File: src/rtl/lenet_pkg.sv
// Shared LeNet-5 pipeline types and helpers.
// Activation width, FSM states and flatten addressing.
package lenet_pkg;

  localparam int datatype_size = 4;

  typedef logic [datatype_size-1:0] act_t;

  typedef enum logic [1:0] {
    IDLE   = 2'd0,
    WRITE  = 2'd1,
    LAUNCH = 2'd2
  } flat_state_t;

  // Channel-major flatten: each channel owns a
  // contiguous block of img_width^2 pixels.
  function automatic int unsigned flat_addr(
    input int unsigned ch,
    input int unsigned pix,
    input int unsigned img_width
  );
    return ch * img_width * img_width + pix;
  endfunction

endpackage

File: src/rtl/pool_fc_flatten.sv
// Pool-to-FC adapter: serialises channel vectors
// into the FC input buffer, then launches the FC.
module pool_fc_flatten
  import lenet_pkg::*;
#(
  parameter int input_channels = 16,
  parameter int img_width      = 4,
  localparam int input_size    =
    input_channels * img_width * img_width,
  localparam int aw = $clog2(input_size),
  localparam int cw = $clog2(input_channels),
  localparam int pw = $clog2(img_width * img_width)
) (
  input  logic                       clk,
  input  logic                       rst,
  input  logic                       i_valid,
  input  logic [input_channels-1:0]
               [datatype_size-1:0]   i_data,
  output logic                       o_busy,
  input  logic                       i_fc_busy,
  output logic                       o_ibuf_we,
  output act_t                       o_ibuf_wr_data,
  output logic [aw-1:0]              o_ibuf_addr,
  output logic                       o_start
);

  flat_state_t state_q, state_d;

  logic [cw-1:0] ch_q;
  logic [pw-1:0] pix_q;
  logic [input_channels-1:0]
        [datatype_size-1:0] cap_q;

  logic accept;
  logic last_ch;
  logic last_pix;
  logic do_write;
  logic do_launch;

  assign last_ch  = ch_q == cw'(input_channels - 1);
  assign last_pix = pix_q == pw'(img_width * img_width - 1);

  // Handshake and per-state qualifiers.
  always_comb begin
    o_busy    = (state_q != IDLE) | i_fc_busy;
    accept    = i_valid & ~o_busy;
    do_write  = (state_q == WRITE) & ~i_fc_busy;
    do_launch = (state_q == LAUNCH) & ~i_fc_busy;
  end

  // Next-state logic.
  always_comb begin
    state_d = state_q;
    unique case (state_q)
      IDLE:
        if (accept) state_d = WRITE;
      WRITE:
        if (do_write && last_ch)
          state_d = last_pix ? LAUNCH : IDLE;
      LAUNCH:
        if (do_launch) state_d = IDLE;
      default:
        state_d = IDLE;
    endcase
  end

  // State register.
  always_ff @(posedge clk or negedge rst) begin
    if (!rst) state_q <= IDLE;
    else      state_q <= state_d;
  end

  // Capture, counters and registered ibuf/start outputs.
  always_ff @(posedge clk or negedge rst) begin
    if (!rst) begin
      cap_q          <= '0;
      ch_q           <= '0;
      pix_q          <= '0;
      o_ibuf_we      <= 1'b0;
      o_ibuf_wr_data <= '0;
      o_ibuf_addr    <= '0;
      o_start        <= 1'b0;
    end else begin
      o_ibuf_we <= 1'b0;
      o_start   <= 1'b0;
      if (accept) begin
        cap_q <= i_data;
        ch_q  <= '0;
      end
      if (do_write) begin
        o_ibuf_we      <= 1'b1;
        o_ibuf_wr_data <= cap_q[ch_q];
        o_ibuf_addr    <= aw'(flat_addr(
          32'(ch_q), 32'(pix_q), img_width));
        if (last_ch) begin
          ch_q <= '0;
          if (!last_pix) pix_q <= pix_q + 1'b1;
        end else begin
          ch_q <= ch_q + 1'b1;
        end
      end
      if (do_launch) begin
        o_start <= 1'b1;
        pix_q   <= '0;
      end
    end
  end

endmodule

File: config.mk
export PLATFORM = ihp-sg13g2
export DESIGN_NAME = pool_fc_flatten
export DESIGN_NICKNAME = d
export VERILOG_FILES = /design/src/rtl/lenet_pkg.sv /design/src/rtl/pool_fc_flatten.sv
export SDC_FILE = /design/constraint.sdc
export NUM_CORES = 1
export LEC_CHECK = 0
export BUFFER_PORTS_ARGS = -buffer_cell sg13g2_buf_1
export CAP_MARGIN = 10
export CORE_AREA = 20 20 130 144
export DETAILED_ROUTE_END_ITERATION = 7
export DIE_AREA = 0 0 150 164
export PLACE_DENSITY = 0.91
export SYNTH_ARGS = -nofsm -noshare
export SYNTH_HDL_FRONTEND = slang
export SYNTH_SLANG_ARGS = --single-unit
export TNS_END_PERCENT = 10
File: constraint.sdc
create_clock -name clk -period 1.3 [get_ports clk]
set_input_delay 0.13 -clock clk [delete_from_list [all_inputs] [get_ports clk]]
set_output_delay 0.13 -clock clk [all_outputs]
set_load 0.01 [all_outputs]
File: ihp-sg13g2_excerpts/config.mk
# From ihp-sg13g2/config.mk (excerpt)
# A value set with ?= is a default, which the design's own settings replace.
export DONT_USE_CELLS += \
sg13g2_lgcp_1 \
sg13g2_sighold \
sg13g2_slgcp_1 \
sg13g2_dfrbp_2
export IO_PLACER_V ?= Metal2
export IO_PLACER_H ?= Metal3
export CORE_MARGIN ?= 17.5
export PLACE_DENSITY ?= 0.65
export MIN_ROUTING_LAYER    ?= Metal2
export MAX_ROUTING_LAYER    ?= Metal5
File: ihp-sg13g2_excerpts/tech.lef
# From ihp-sg13g2/lef/sg13g2_tech.lef (excerpt)
LAYER Metal2
  TYPE ROUTING ;
  DIRECTION VERTICAL ;
  PITCH 0.48 ;
  WIDTH 0.20 ;
END Metal2
LAYER Metal3
  TYPE ROUTING ;
  DIRECTION HORIZONTAL ;
  PITCH 0.42 ;
  WIDTH 0.20 ;
END Metal3
LAYER Metal4
  TYPE ROUTING ;
  DIRECTION VERTICAL ;
  PITCH 0.48 ;
  WIDTH 0.20 ;
END Metal4
LAYER Metal5
  TYPE ROUTING ;
  DIRECTION HORIZONTAL ;
  PITCH 0.42 ;
  WIDTH 0.20 ;
END Metal5
# From ihp-sg13g2/lef/sg13g2_stdcell.lef (excerpt)
SITE CoreSite
  CLASS CORE ;
  SIZE 0.48 BY 3.78 ;
END CoreSite
File: ihp-sg13g2_excerpts/setRC.tcl
# From ihp-sg13g2/setRC.tcl (excerpt)
# Resistance in kohm and capacitance in pF, per um of wire. Final timing uses extracted values instead.
set_layer_rc -layer Metal2 -resistance 2.53519E-03 -capacitance 1.69121E-04
set_layer_rc -layer Metal3 -resistance 1.54329E-03 -capacitance 1.82832E-04
set_layer_rc -layer Metal4 -resistance 6.31424E-04 -capacitance 1.66454E-04
set_layer_rc -layer Metal5 -resistance 6.84051E-04 -capacitance 8.57431E-05
set_wire_rc -signal -resistance 2.07259E-03 -capacitance 1.73072E-04
set_wire_rc -clock -resistance 2.48603E-03 -capacitance 1.44812E-04
File: ihp-sg13g2_excerpts/cells.lib
/* An excerpt, not the whole library; the values are those that the flow read. Cells: for some kinds
   of gate, the type with the most total area after synthesis of run 1. Some cells of the worst
   setup path after synthesis of run 1 are included. Delay tables are given for some arcs of that
   path, cut to the rows and columns near its slews and loads. Of an arc's conditions, only those
   that set its delay on the path are kept. Other cells, attributes and tables are omitted. */
/* ihp-sg13g2/lib/sg13g2_stdcell_typ_1p20V_25C.lib */
library (sg13g2_stdcell_typ_1p20V_25C) {
  delay_model : table_lookup;
  capacitive_load_unit (1,pf);
  leakage_power_unit : "1pW";
  time_unit : "1ns";
  voltage_unit : "1V";
  input_threshold_pct_fall : 50;
  input_threshold_pct_rise : 50;
  nom_temperature : 25;
  nom_voltage : 1.2;
  output_threshold_pct_fall : 50;
  output_threshold_pct_rise : 50;
  slew_lower_threshold_pct_fall : 20;
  slew_lower_threshold_pct_rise : 20;
  slew_upper_threshold_pct_fall : 80;
  slew_upper_threshold_pct_rise : 80;
  operating_conditions (sg13g2_stdcell_typ_1p20V_25C) {
    process : 1;
    temperature : 25;
    voltage : 1.2;
  }
  lu_table_template (TIMING_DELAY_7x7ds1) {
    variable_1 : input_net_transition;
    variable_2 : total_output_net_capacitance;
  }
  cell (sg13g2_a21o_1) {
    area : 12.7008;
    pin (X) {
      direction : "output";
      function : "((A1*A2)+B1)";
      timing () {
        related_pin : "B1";
        timing_sense : positive_unate;
        timing_type : combinational;
        when : "(A1 * !A2)";
        cell_fall (TIMING_DELAY_7x7ds1) {
          index_1 ("0.0186, 0.0966");
          index_2 ("0.001, 0.0234");
          values ( \
            "0.0901402, 0.154753", \
            "0.12255, 0.187535" \
          );
        }
      }
    }
    pin (A1) {
      direction : "input";
      capacitance : 0.00271758;
      rise_capacitance : 0.00270998;
      fall_capacitance : 0.00272519;
    }
    pin (A2) {
      direction : "input";
      capacitance : 0.00280734;
      rise_capacitance : 0.00285139;
      fall_capacitance : 0.00276328;
    }
    pin (B1) {
      direction : "input";
      capacitance : 0.00263163;
      rise_capacitance : 0.00269596;
      fall_capacitance : 0.00256731;
    }
  }
  cell (sg13g2_a21oi_1) {
    area : 9.072;
    pin (Y) {
      direction : "output";
      function : "!((A1*A2)+B1)";
      timing () {
        related_pin : "A1";
        timing_sense : negative_unate;
        timing_type : combinational;
        cell_fall (TIMING_DELAY_7x7ds1) {
          index_1 ("0.0186, 0.0966");
          index_2 ("0.001, 0.0234, 0.039");
          values ( \
            "0.0394872, 0.134277, 0.198303", \
            "0.0686326, 0.176287, 0.240891" \
          );
        }
      }
    }
    pin (A1) {
      direction : "input";
      capacitance : 0.00301392;
      rise_capacitance : 0.00298592;
      fall_capacitance : 0.00304192;
    }
    pin (A2) {
      direction : "input";
      capacitance : 0.00304949;
      rise_capacitance : 0.00309582;
      fall_capacitance : 0.00300316;
    }
    pin (B1) {
      direction : "input";
      capacitance : 0.00287829;
      rise_capacitance : 0.0029488;
      fall_capacitance : 0.00280779;
    }
  }
  cell (sg13g2_a22oi_1) {
    area : 10.8486;
    pin (Y) {
      direction : "output";
      function : "!((A1*A2)+(B1*B2))";
      timing () {
        related_pin : "B1";
        timing_sense : negative_unate;
        timing_type : combinational;
        when : "(A1 * !A2)";
        cell_rise (TIMING_DELAY_7x7ds1) {
          index_1 ("0.0186, 0.0966");
          index_2 ("0.001, 0.0234");
          values ( \
            "0.0570122, 0.189285", \
            "0.0875936, 0.225227" \
          );
        }
      }
    }
    pin (A1) {
      direction : "input";
      capacitance : 0.00310361;
      rise_capacitance : 0.00308057;
      fall_capacitance : 0.00312665;
    }
    pin (A2) {
      direction : "input";
      capacitance : 0.00309569;
      rise_capacitance : 0.00314706;
      fall_capacitance : 0.00304433;
    }
    pin (B1) {
      direction : "input";
      capacitance : 0.00303787;
      rise_capacitance : 0.00317505;
      fall_capacitance : 0.0029007;
    }
    pin (B2) {
      direction : "input";
      capacitance : 0.00301539;
      rise_capacitance : 0.00307879;
      fall_capacitance : 0.002952;
    }
  }
  cell (sg13g2_buf_16) {
    area : 45.36;
    pin (X) {
      direction : "output";
      function : "A";
      timing () {
        related_pin : "A";
        timing_sense : positive_unate;
        timing_type : combinational;
        cell_rise (TIMING_DELAY_7x7ds1) {
          index_1 ("0.0186, 0.0966");
          index_2 ("0.001, 0.3744, 0.624");
          values ( \
            "0.0559696, 0.129942, 0.174003", \
            "0.09361, 0.168776, 0.212744" \
          );
        }
      }
    }
    pin (A) {
      direction : "input";
      capacitance : 0.0170499;
      rise_capacitance : 0.0173358;
      fall_capacitance : 0.016764;
    }
  }
  cell (sg13g2_buf_2) {
    area : 9.072;
    pin (X) {
      direction : "output";
      function : "A";
      timing () {
        related_pin : "A";
        timing_sense : positive_unate;
        timing_type : combinational;
        cell_rise (TIMING_DELAY_7x7ds1) {
          index_1 ("0.0186, 0.0966");
          index_2 ("0.001, 0.0468, 0.078, 0.1296");
          values ( \
            "0.0560683, 0.126202, 0.169967, 0.241918", \
            "0.0935084, 0.164723, 0.20844, 0.280341" \
          );
        }
      }
    }
    pin (A) {
      direction : "input";
      capacitance : 0.00261926;
      rise_capacitance : 0.002663;
      fall_capacitance : 0.00257552;
    }
  }
  cell (sg13g2_dfrbpq_1) {
    area : 48.9888;
    cell_leakage_power : 510.516;
    pin (Q) {
      direction : "output";
      function : "IQ";
      timing () {
        related_pin : "CLK";
        timing_sense : non_unate;
        timing_type : rising_edge;
        cell_rise (TIMING_DELAY_7x7ds1) {
          index_1 ("0.0186, 0.0966, 0.174");
          index_2 ("0.001, 0.0234");
          values ( \
            "0.156312, 0.221556", \
            "0.193883, 0.259702", \
            "0.219552, 0.28525" \
          );
        }
      }
    }
    pin (CLK) {
      direction : "input";
      capacitance : 0.00276968;
      rise_capacitance : 0.00296935;
      fall_capacitance : 0.00253673;
    }
    pin (D) {
      direction : "input";
      capacitance : 0.00141962;
      rise_capacitance : 0.00140953;
      fall_capacitance : 0.00142972;
    }
    pin (RESET_B) {
      direction : "input";
      capacitance : 0.00508666;
      rise_capacitance : 0.00509659;
      fall_capacitance : 0.00507838;
    }
    ff (IQ,IQN) {
      clear : "RESET_B'";
      clocked_on : "CLK";
      next_state : "D";
    }
  }
  cell (sg13g2_mux2_1) {
    area : 18.144;
    cell_leakage_power : 246.339;
    pin (X) {
      direction : "output";
      function : "(!S*A0)+(S*A1)";
    }
    pin (A0) {
      direction : "input";
      capacitance : 0.00278055;
      rise_capacitance : 0.00282301;
      fall_capacitance : 0.00273808;
    }
    pin (A1) {
      direction : "input";
      capacitance : 0.00288461;
      rise_capacitance : 0.0029269;
      fall_capacitance : 0.00284232;
    }
    pin (S) {
      direction : "input";
      capacitance : 0.00505031;
      rise_capacitance : 0.00509659;
      fall_capacitance : 0.00500403;
    }
  }
  cell (sg13g2_mux4_1) {
    area : 38.1024;
    pin (X) {
      direction : "output";
      function : "(A0*(!S0*!S1))+(A1*(S0*!S1))+(A2*(!S0*S1))+(A3*(S0*S1))";
      timing () {
        related_pin : "S0";
        timing_sense : negative_unate;
        timing_type : combinational;
        when : "(A2 * !A3 * S1)";
        cell_fall (TIMING_DELAY_7x7ds1) {
          index_1 ("0.0186, 0.0966, 0.174, 0.3294");
          index_2 ("0.001, 0.0234, 0.039");
          values ( \
            "0.194835, 0.275779, 0.316005", \
            "0.234428, 0.315231, 0.355565", \
            "0.259685, 0.3404, 0.380296", \
            "0.296848, 0.377372, 0.417106" \
          );
        }
      }
    }
    pin (A0) {
      direction : "input";
      capacitance : 0.0027824;
      rise_capacitance : 0.00282588;
      fall_capacitance : 0.00273892;
    }
    pin (A1) {
      direction : "input";
      capacitance : 0.00275974;
      rise_capacitance : 0.00280055;
      fall_capacitance : 0.00271894;
    }
    pin (A2) {
      direction : "input";
      capacitance : 0.00278105;
      rise_capacitance : 0.0028228;
      fall_capacitance : 0.0027393;
    }
    pin (A3) {
      direction : "input";
      capacitance : 0.00284281;
      rise_capacitance : 0.00288339;
      fall_capacitance : 0.00280222;
    }
    pin (S0) {
      direction : "input";
      capacitance : 0.00824878;
      rise_capacitance : 0.00983066;
      fall_capacitance : 0.0066669;
    }
    pin (S1) {
      direction : "input";
      capacitance : 0.00501805;
      rise_capacitance : 0.0050733;
      fall_capacitance : 0.0049628;
    }
  }
  cell (sg13g2_nand3_1) {
    area : 9.072;
    cell_leakage_power : 87.1848;
    pin (Y) {
      direction : "output";
      function : "!(A*B*C)";
    }
    pin (A) {
      direction : "input";
      capacitance : 0.00287977;
      rise_capacitance : 0.00291574;
      fall_capacitance : 0.0028438;
    }
    pin (B) {
      direction : "input";
      capacitance : 0.00300949;
      rise_capacitance : 0.00311491;
      fall_capacitance : 0.00290407;
    }
    pin (C) {
      direction : "input";
      capacitance : 0.00297917;
      rise_capacitance : 0.00310025;
      fall_capacitance : 0.00285809;
    }
  }
  cell (sg13g2_o21ai_1) {
    area : 9.072;
    cell_leakage_power : 126.64;
    pin (Y) {
      direction : "output";
      function : "!((A1+A2)*B1)";
    }
    pin (A1) {
      direction : "input";
      capacitance : 0.00337155;
      rise_capacitance : 0.00346418;
      fall_capacitance : 0.00327892;
    }
    pin (A2) {
      direction : "input";
      capacitance : 0.0033406;
      rise_capacitance : 0.00352754;
      fall_capacitance : 0.00315366;
    }
    pin (B1) {
      direction : "input";
      capacitance : 0.00320963;
      rise_capacitance : 0.00329962;
      fall_capacitance : 0.00311964;
    }
  }
}
# --- Word level (Yosys, flattened, before mapping) ---
# Index checks and enable logic that the tools add are counted.
word_totals:
  reg_bits: 88
  inputBits: 68
  output_inout_bits: 15
  elab_cells: 65
classes:
  addsub: 3
  n_lt_le_gt_ge: 1
  eq_ne: 8
  mux: 16
  bitwise_logic: 6
  n_reduce_logical: 8
ops:
  columns: ["cell", "count"]
  rows:
  - ["4-bit two-way mux", 8]
  - ["4-bit binary-select mux with 4-bit select", 1]
  - ["4-bit by 1-bit adder with 4-bit output, second input constant", 2]
  - ["8-bit by 4-bit adder with 8-bit output", 1]
  - ["4-bit == test, second input constant", 2]
  - ["2-bit two-way mux", 4]
  - ["2-bit nonzero test", 4]
  - ["2-bit one-hot mux with 3 select lines", 1]
  - ["3-bit AND reduction", 2]
  - ["4-bit by 5-bit less-than comparator with 1-bit output, second input constant", 1]
  - ["2-bit by 1-bit != test with 1-bit output, second input constant", 2]
  - ["2-bit != test, second input constant", 2]
  - ["1-bit bitwise AND", 3]
  - ["2-bit by 1-bit == test with 1-bit output, second input constant", 1]
  - ["2-bit == test, second input constant", 1]
  - ["2-bit zero test", 1]
  - ["1-bit two-way mux", 2]
  - ["1-bit inverter", 2]
  - ["1-bit logical AND", 1]
  - ["1-bit bitwise OR", 1]

# --- Longest topological paths before layout ---
# Gate-level depths: netlist of run 1.
depth:
  word_depth: 6
  mapped_depth: 7
  ltp_nobuf: 5

# --- Worst setup path after synthesis of run 1 ---
# OpenSTA, ideal clock, no wires.
synth_path:
  path_kind: "register to register"
  startpoint: "reg ch_q[0]"
  endpoint: "reg o_ibuf_wr_data[1]"
  setup_time_ns: 0.119
  arrival_ns: 0.963
  required_ns: 1.181
  setup_slack_ns: 0.217
  path_stages_with_launch: 7
  synth_period_minus_slack_ns: 1.083
  cell_sequence: "dfrbpq_1 > buf_16 > buf_2 > mux4_1 > a22oi_1 > a21oi_1 > a21o_1"
synth_between:
  elab_chain_len: 2
synth_lines:
  columns: ["item", "line", "source"]
  rows:
  - ["start, declared", "pool_fc_flatten.sv:29", "logic [cw-1:0] ch_q;"]
  - ["start signal, assigned", "pool_fc_flatten.sv:99", "ch_q <= ch_q + 1'b1;"]
  - ["4-bit binary-select mux with 4-bit select", "pool_fc_flatten.sv:92", "o_ibuf_wr_data <= cap_q[ch_q];"]
  - ["4-bit two-way mux (implied by the code)", "pool_fc_flatten.sv:92", null]
  - ["end signal, assigned", "pool_fc_flatten.sv:92", null]
  - ["end, declared", "pool_fc_flatten.sv:22", "output act_t o_ibuf_wr_data,"]
# No other way between the ends. The select of a mux whose other input is x is not followed.
# A chain may end at the register's enable or synchronous reset.

# --- Worst setup path after layout of run 1 ---
layout_path:
  startpoint: "reg state_q[1]"
  endpoint: "reg cap_q[46] (netlist bit)"
layout_between:
  elab_chain_len: 4
layout_lines:
  columns: ["item", "line", "source"]
  rows:
  - ["start, declared", "pool_fc_flatten.sv:27", "flat_state_t state_q, state_d;"]
  - ["start signal, assigned", "pool_fc_flatten.sv:70", "else state_q <= state_d;"]
  - ["2-bit nonzero test", "pool_fc_flatten.sv:45", "o_busy = (state_q != IDLE) | i_fc_busy;"]
  - ["1-bit bitwise OR", "pool_fc_flatten.sv:45", null]
  - ["1-bit inverter", "pool_fc_flatten.sv:46", "accept = i_valid & ~o_busy;"]
  - ["1-bit bitwise AND", "pool_fc_flatten.sv:46", null]
  - ["end signal, assigned", "pool_fc_flatten.sv:87", "cap_q <= i_data;"]
  - ["end, declared", "pool_fc_flatten.sv:32", "[datatype_size-1:0] cap_q;"]
# No other way between the ends.

# --- Cells and area after synthesis of run 1, for the excerpt's cell types ---
synth_cell_usage:
  columns: ["cell", "count", "total_area_um2"]
  rows:
  - ["dfrbpq_1", 88, 4311.0]
  - ["mux2_1", 73, 1324.5]
  - ["mux4_1", 15, 571.5]
  - ["o21ai_1", 10, 90.7]
  - ["nand3_1", 9, 81.6]
  - ["a21o_1", 6, 76.2]
  - ["a22oi_1", 6, 65.1]
  - ["a21oi_1", 5, 45.4]
  - ["buf_16", 1, 45.4]
  - ["buf_2", 4, 36.3]
  - ["other types (16)", 46, 444.5]
  - ["total", 263, 7092.3]

# --- Cell delays on the worst setup path before layout of run 1 ---
# OpenSTA, ideal clock, no wires.
synth_launch:
  path_kind: "register to register"
  launch_clock_arrival_ns: 0.0000
synth_arcs:
  columns: ["cell", "pins", "edge_in_out", "input_transition_ns", "load_cap_pF", "cell_delay_ns", "t_out_ns"]
  rows:
  - ["dfrbpq_1", "CLK to Q", "rise to rise", 0.0000, 0.0173, 0.1948, 0.1948]
  - ["buf_16", "A to X", "rise to rise", 0.0798, 0.0842, 0.1022, 0.2971]
  - ["buf_2", "A to X", "rise to rise", 0.0371, 0.0658, 0.1620, 0.4590]
  - ["mux4_1", "S0 to X", "rise to fall", 0.1425, 0.0029, 0.2563, 0.7153]
  - ["a22oi_1", "B1 to Y", "fall to rise", 0.0393, 0.0030, 0.0770, 0.7923]
  - ["a21oi_1", "A1 to Y", "rise to fall", 0.0683, 0.0026, 0.0652, 0.8575]
  - ["a21o_1", "B1 to X", "fall to fall", 0.0536, 0.0014, 0.1059, 0.9634]
synth_capture:
  arrival_ns: 0.9634
  required_ns: 1.1809
  setup_slack_ns: 0.2175

==> impl_metrics.ini, run 1 <==
[routing]
routed_wl_mm = 13.60
post_drt_wl_per_cell_um = 29.69
num_vias = 2743
drt_iter0_drc = 114
wl_metal4_um = 294
drc = 0
drt-metal2-wl_mm = 7.856
wl_metal3_mm = 5.431
drtAntennaViolNets = 0
viasPerCell = 5.989
first_pass_iters = 4

[placement]
port_buffers = 82
placed_cells = 369
gp_congestion = 0.5337
postPlaceCellArea_um2 = 7826
dpl.hpwl_mm = 9.902

[clock_network]
cts_root_buf = buf_4
cts_inserted_buffers = 17
tritoncts = built
cts_sinks = 88
ctsHtreeMaxLevel = 4
post_cts_resized = 0
insertion_delay_ns = 0.34
cts.clk_slew.worst_paths_ns = 0.04
cts.path.max_buffers = 2

[critical_path]
timing.rr.end = cap_q[46]
critical_path_class = reg -> reg
critPathArrivalTime_ns = 1.39
cpMostUsedCell = buf_4
path_max_fanout = 8
r2r_setup_slack_ns = 0.12
slowest_delay_ns = 0.21
start_kind = register
worst_path_max_delay_cell = dfrbpq_1
worstSetupEndpointType = register
ff2ff_path_depth = 6
worstPathCellList = nor2_1, nand3_1, buf_4, buf_4, buf_1, mux2_1
crit-reg2reg-launch = state_q[1]
cp.required_ns = 1.51

[hold_path]
hp-class = in -> reg
whs_path_depth = 2
hold_end = cap_q[53]
hp-start = i_data[53]

[grt]
grt_pass1_vias = 2944
grt_max_degree = 17
metal4_usage_pct = 0.03787
grt_pass1_wl_mm = 20.92
grt_overflow_total = 0
antenna_found_initial = 0
grt_util_metal2_pct = 21.53
grtUsagemetal3_pct = 10.88
grt_usage_pct = 7.796
top_usage_layer = Metal2

[logic_synthesis]
syn_nets = 331
syn_avg_cell_area_um2 = 26.97
syn-cell-area_um2 = 7092
syn-instance-count = 263
synth.largest_area_cell = dfrbpq_1
muxShareOfSynthArea_pct = 26.73
synth_seq_cells = 88
synth_compound_area_share_pct = 4.320
yosysSeqAreaShare_pct = 60.78
synthSimpleGateAreaFrac_pct = 4.477
synth.area.top_cells = dfrbpq_1 (61%), mux2_1 (19%), mux4_1 (8.1%), o21ai_1 (1.3%), nand3_1 (1.2%)
yosysTopAreaCellShare_pct = 60.78
yosysWarnings = 1
synth_xor_area_share_pct = 0.2047
synth_comb_area_leader = multiplexers
ys_types = 26

[finish]
drive_gt1_share_pct = 7.860
nets = 520
final_cells = 458
area_growth_syn_to_layout_pct = 31.18
antenna-diode-count = 0
final_cell_area_um2 = 9304

[timing]
timing.fmax_mhz = 850.3
rsz0062_at_grt = false
worst_pin_slew_ns = 0.2462
tns_ns = 0
maxSlewViolCount = 0
period_share_pct = 90.47
skew_ns = 0.01022
fanout_violations = 1
finalHoldViolations = 0
max_slew_margin_pct = 90.18
layout_min_cycle_time_ns = 1.176
setup_violations = 0

[die]
core_um2 = 13240
die_x_um = 150
fp.dieArea_um2 = 24600
n_tap_cell = 0
rows = 32
io_pins = 83
die_h_um = 164
start_util_pct = 53.58

[power]
power_density_nw_per_um2 = 1044
p_leak_nw = 332.8
vdd_drop_max_v = 0.01159

[outcome]
violations = max-fanout violations
status = finished with violations

[flow_run]
maxCapViolations = 0
-- cell families (layout without fill, tap and decap cells) --
kind of cell,Yosys count,in the layout
buf+inv,22,217
mux,88,88
compound gates,29,29
simple gates,35,35
xor+xnor,1,1
flops,88,88
-- power breakdown --
part | internal (mW) | switching, mW
Clock | 0.945 | 0.660
Combinational | 1.52 | 0.849
Sequential | 5.28 | 0.456
-- Yosys cell counts (all sizes together) --
cell and n:
nor3 3, and4 1, nor2 4, a221oi 2, inv 6, dfrbpq 88
nand3 9, a21o 6, mux4 15, buf 16, nand4 1, nor2b 2
nand2b 1, nor4 1, and2 3, a22oi 6, o21ai 10, xnor2 1
a21oi 5, mux2 73, and3 1, nand2 9
-- worst max path at each step --
stage	start	endpoint	cells past startpoint
final	state_q[1]	cap_q[46]	6
after global routing	state_q[1]	cap_q[7]	6
after CTS	state_q[1]	cap_q[7]	5
after detailed placement	i_fc_busy	cap_q[7]	6
after global placement	i_fc_busy	cap_q[15]	6
after floorplan	ch_q[0]	o_ibuf_wr_data[1]	6
-- registers in the layout, indices dropped and copies added (netlist names) --
signal	cells
pix_q	4
o_ibuf_wr_data	4
ch_q	4
cap_q	64
state_q	2
o_ibuf_we	1
o_start	1
o_ibuf_addr	8
-- area by class of cell --
cell class / count / area, µm²
clock buffer: 17 / 391.9
clock inverter: 8 / 43.55
fill: 528 / 3934
inverter: 6 / 32.66
multi-input combinational: 153 / 2535
sequential: 88 / 4311
timing repair buffer: 186 / 1990
-- metrics by stage --
stage	setup slack (ns)	power (mW)	util, %	hold WS (ns)
6_report	0.1239	9.714	70.29	0.02980
5_1_grt	0.06012	10.13	70.29	0.002599
4_1_cts	0.09458	9.768	70.05	0.0001723
3_5_place_dp	0.05799	8.024	59.11	0.2778
3_3_place_gp	0.1672	7.927	59.11	0.2737
2_1_floorplan	0.2175	7.408	-	0.2270
-- critical path: cells and delay by family (launching register included) --
kind	cells	cell delay, ns
DFF	1	0.21
muxes	1	0.19
buffers and inverters	3	0.38
and+or+nand+nor	2	0.27
-- cells in the final DEF, fill, tap and decap left out, types with 3 or more instances in the layout --
| cell | n |
|---|---|
| nand2_1 | 9 |
| o21ai_1 | 10 |
| mux2_1 | 73 |
| a22oi_1 | 6 |
| mux4_1 | 15 |
| buf_2 | 13 |
| buf_1 | 105 |
| dfrbpq_1 | 88 |
| a21o_1 | 6 |
| nor3_1 | 3 |
| buf_8 | 17 |
| dlygate4sd3_1 | 63 |
| nand3_1 | 9 |
| and2_1 | 3 |
| a21oi_1 | 5 |
| buf_4 | 5 |
| inv_1 | 14 |
| nor2_1 | 4 |
-- what timing repair did --
| item | in CTS | in global routing |
|---|---|---|
| hold buffers | 62 | 1 |
| hold endpoints to repair | 62 | 1 |
| setup buffers | 0 | 1 |
| endpoints found under the setup margin | 0 | 2 |
-- per-layer routing --
layer / up-vias / part of all wire (%)
Metal4: 2 / 2.2
Metal3: 49 / 40
Metal5: - / 0.14
Metal1: 1447 / -
Metal2: 1245 / 58
(Power assumes the default switching activity.)
==> run 2: changes to the inputs <==
--- a/config.mk
+++ b/config.mk
@@ -5,12 +5,14 @@
 export SDC_FILE = /design/constraint.sdc
 export NUM_CORES = 1
 export LEC_CHECK = 0
+export ABC_AREA = 1
 export BUFFER_PORTS_ARGS = -buffer_cell sg13g2_buf_1
 export CAP_MARGIN = 10
-export CORE_AREA = 20 20 130 144
+export CORE_AREA = 20 20 131 145
 export DETAILED_ROUTE_END_ITERATION = 7
-export DIE_AREA = 0 0 150 164
+export DIE_AREA = 0 0 151 165
 export PLACE_DENSITY = 0.91
+export SKIP_CTS_REPAIR_TIMING = 1
 export SYNTH_ARGS = -nofsm -noshare
 export SYNTH_HDL_FRONTEND = slang
 export SYNTH_SLANG_ARGS = --single-unit
==> run 2 against run 1 <==
The run still ends with max-fanout violations unresolved. Clock skew shrank 0.0020 ns. Via count is 26% higher. Critical path type unchanged. Synthesized area up 2.2%. Utilization is 1.5 points higher. First-iteration DRC count increased by 94%. Clock power about the same. Worst setup slack worse by 0.012 ns. Register-to-register slack hardly changed. Fmax down 1.0%. Hold slack gained 0.093 ns. Die area is 1.3% higher. Sequential cell count stayed put.
==> impl_metrics.ini, run 2 <==
[timing]
worst_pin_slew_ns = 0.2564
setup_violations = 0
rsz0062_at_grt = false
tns_ns = 0
layout_min_cycle_time_ns = 1.188
max_slew_margin_pct = 89.78
finalHoldViolations = 0
fanout_violations = 1
timing.fmax_mhz = 841.4
period_share_pct = 91.42
maxSlewViolCount = 0
skew_ns = 0.008241

[clock_network]
cts_root_buf = buf_4
cts.path.max_buffers = 2
cts_sinks = 88
cts_inserted_buffers = 17
tritoncts = built
cts.clk_slew.worst_paths_ns = 0.04
ctsHtreeMaxLevel = 4
insertion_delay_ns = 0.35

[power]
vdd_drop_max_v = 0.01197
power_density_nw_per_um2 = 994.9
p_leak_nw = 320.2

[logic_synthesis]
yosysWarnings = 1
synth.area.top_cells = dfrbpq_1 (59%), mux2_1 (13%), nand3_1 (5.6%), nand2_1 (3.8%), a21oi_1 (3.5%)
yosysMostFrequentCell = dfrbpq_1
synth_commonest_cells = dfrbpq_1 (88), mux2_1 (51), nand3_1 (45)
synthSimpleGateAreaFrac_pct = 16.27
yosysTopAreaCellShare_pct = 59.49
syn_avg_cell_area_um2 = 18.97
yosysSeqAreaShare_pct = 59.49
synth_comb_area_leader = simple AND/OR/NAND/NOR gates
synth_seq_cells = 88
ys_types = 21
muxShareOfSynthArea_pct = 12.77
syn-cell-area_um2 = 7247
syn-instance-count = 382
ys.flop_type = dfrbpq_1
synth_xor_area_share_pct = 0
syn_nets = 450
synth_compound_area_share_pct = 6.557
synth.largest_area_cell = dfrbpq_1

[finish]
nFillCells = 548
area_growth_syn_to_layout_pct = 32.27
antenna-diode-count = 0
final_cells = 585
mostFrequentLayoutCells = buf_1 (121), dfrbpq_1 (88), dlygate4sd3_1 (65), mux2_1 (51), nand3_1 (45)
final_cell_area_um2 = 9585
drive_gt1_share_pct = 6.496
largest_register = cap_q
largest_reg_flops = 64
final_common_cell = buf_1
reg_top3 = cap_q (64), o_ibuf_addr (8)
nets = 647

[die]
die_x_um = 151
die_h_um = 165
rows = 32
core_um2 = 13350
n_tap_cell = 0
fp.dieArea_um2 = 24920
io_pins = 83
start_util_pct = 54.27

[critical_path]
timing.rr.end = o_ibuf_wr_data[0]
r2r_setup_slack_ns = 0.11
path_max_fanout = 8
critical_path_class = reg -> reg
worstSetupEndpointType = register
crit-reg2reg-launch = ch_q[0]
ff2ff_path_depth = 7
start_kind = register
critPathArrivalTime_ns = 1.41
cp.required_ns = 1.52

[grt]
grt_usage_pct = 7.724
grt_max_degree = 17
antenna_found_initial = 0
grt_pass1_vias = 3178
grt_pass1_wl_mm = 20.72
grt_overflow_total = 0

[placement]
port_buffers = 82
gp_congestion = 0.5420
dpl.hpwl_mm = 11.07
placed_cells = 495
postPlaceCellArea_um2 = 8089

[routing]
first_pass_iters = 4
viasPerCell = 5.887
post_drt_wl_per_cell_um = 27.17
routed_wl_mm = 15.90
drtAntennaViolNets = 0
drc = 0
num_vias = 3444
drt_iter0_drc = 221

[hold_path]
hp-class = in -> async

[outcome]
violations = max-fanout violations
status = finished with violations

[flow_run]
maxCapViolations = 0
-- run 2: cell count changes in the layout (fill, tap and decap cells not counted), sizes merged, moves of 22 or more --
| cell | delta |
|---|---|
| nand2 | +33 |
| inv | +25 |
| mux2 | -22 |
| a21oi | +23 |
| nor2 | +26 |
| nand3 | +36 |
-- run 2: kinds of logic (layout without fill, tap and decap cells) --
group | count (synthesis) | count (layout)
multiplexers | 51 | 51
buffers and inverters | 51 | 254
flip-flops | 88 | 88
AO/OA/AOI/OAI | 51 | 51
AND/OR/NAND/NOR | 141 | 141
-- run 2: where the power goes --
part	total, mW	internal [mW]	switching, mW
registers	5.73	5.26	0.466
clock network	1.62	0.947	0.677
logic	2.19	1.11	1.08
total	9.54	7.32	2.22
-- run 2: cell type report --
cell class                 count  area (µm²)  share of cell area (%)
sequential                    88        4311                   44.97
multi-input combinational    243        2580                   26.92
timing repair buffer         198        2088                   21.79
clock buffer                  17       391.9                   4.089
inverter                      31       170.6                   1.779
clock inverter                 8       43.55                  0.4543
-- run 2: layer usage --
metal / GRT usage, % / vias up / wire length (µm)
Metal1: - / 1760 / -
Metal2: 20.65 / 1548 / 8614
Metal3: 11.30 / 136 / 6080
Metal5: 0 / - / 0
Metal4: 0 / 0 / 1200
-- run 2: how the worst max path moves through the flow --
stage / cells after the start / slack (ns) / from / end
after floorplan: 9 / 0.39 / ch_q[2] / pix_q[2]
after global placement: 6 / 0.23 / i_fc_busy / cap_q[59]
after detailed placement: 7 / 0.19 / ch_q[0] / o_ibuf_wr_data[0]
after CTS: 7 / 0.15 / ch_q[0] / o_ibuf_wr_data[0]
after global routing: 7 / 0.02 / ch_q[0] / o_ibuf_wr_data[0]
final: 7 / 0.11 / ch_q[0] / o_ibuf_wr_data[0]
-- run 2: through the flow --
step | power, mW | hold WS [ns] | setup WS (ns) | util (%)
final | 9.537 | 0.1230 | 0.1116 | 71.78
after global routing | 9.990 | 0.1052 | 0.02152 | 71.78
after CTS | 9.398 | -0.04810 | 0.1466 | 63.83
after detailed placement | 7.777 | 0.2807 | 0.1868 | 60.57
after global placement | 7.659 | 0.2789 | 0.2347 | 60.52
after floorplan | 7.071 | 0.2270 | 0.3900 | -
-- run 2: worst max-delay path, cell delays in order, from the launching register on --
cell and delay, ns:
dfrbpq_1 0.24, buf_1 0.17, buf_1 0.21, a21oi_1 0.12
o21ai_1 0.07, nand3_1 0.11, nand3_1 0.07, nand3_1 0.06
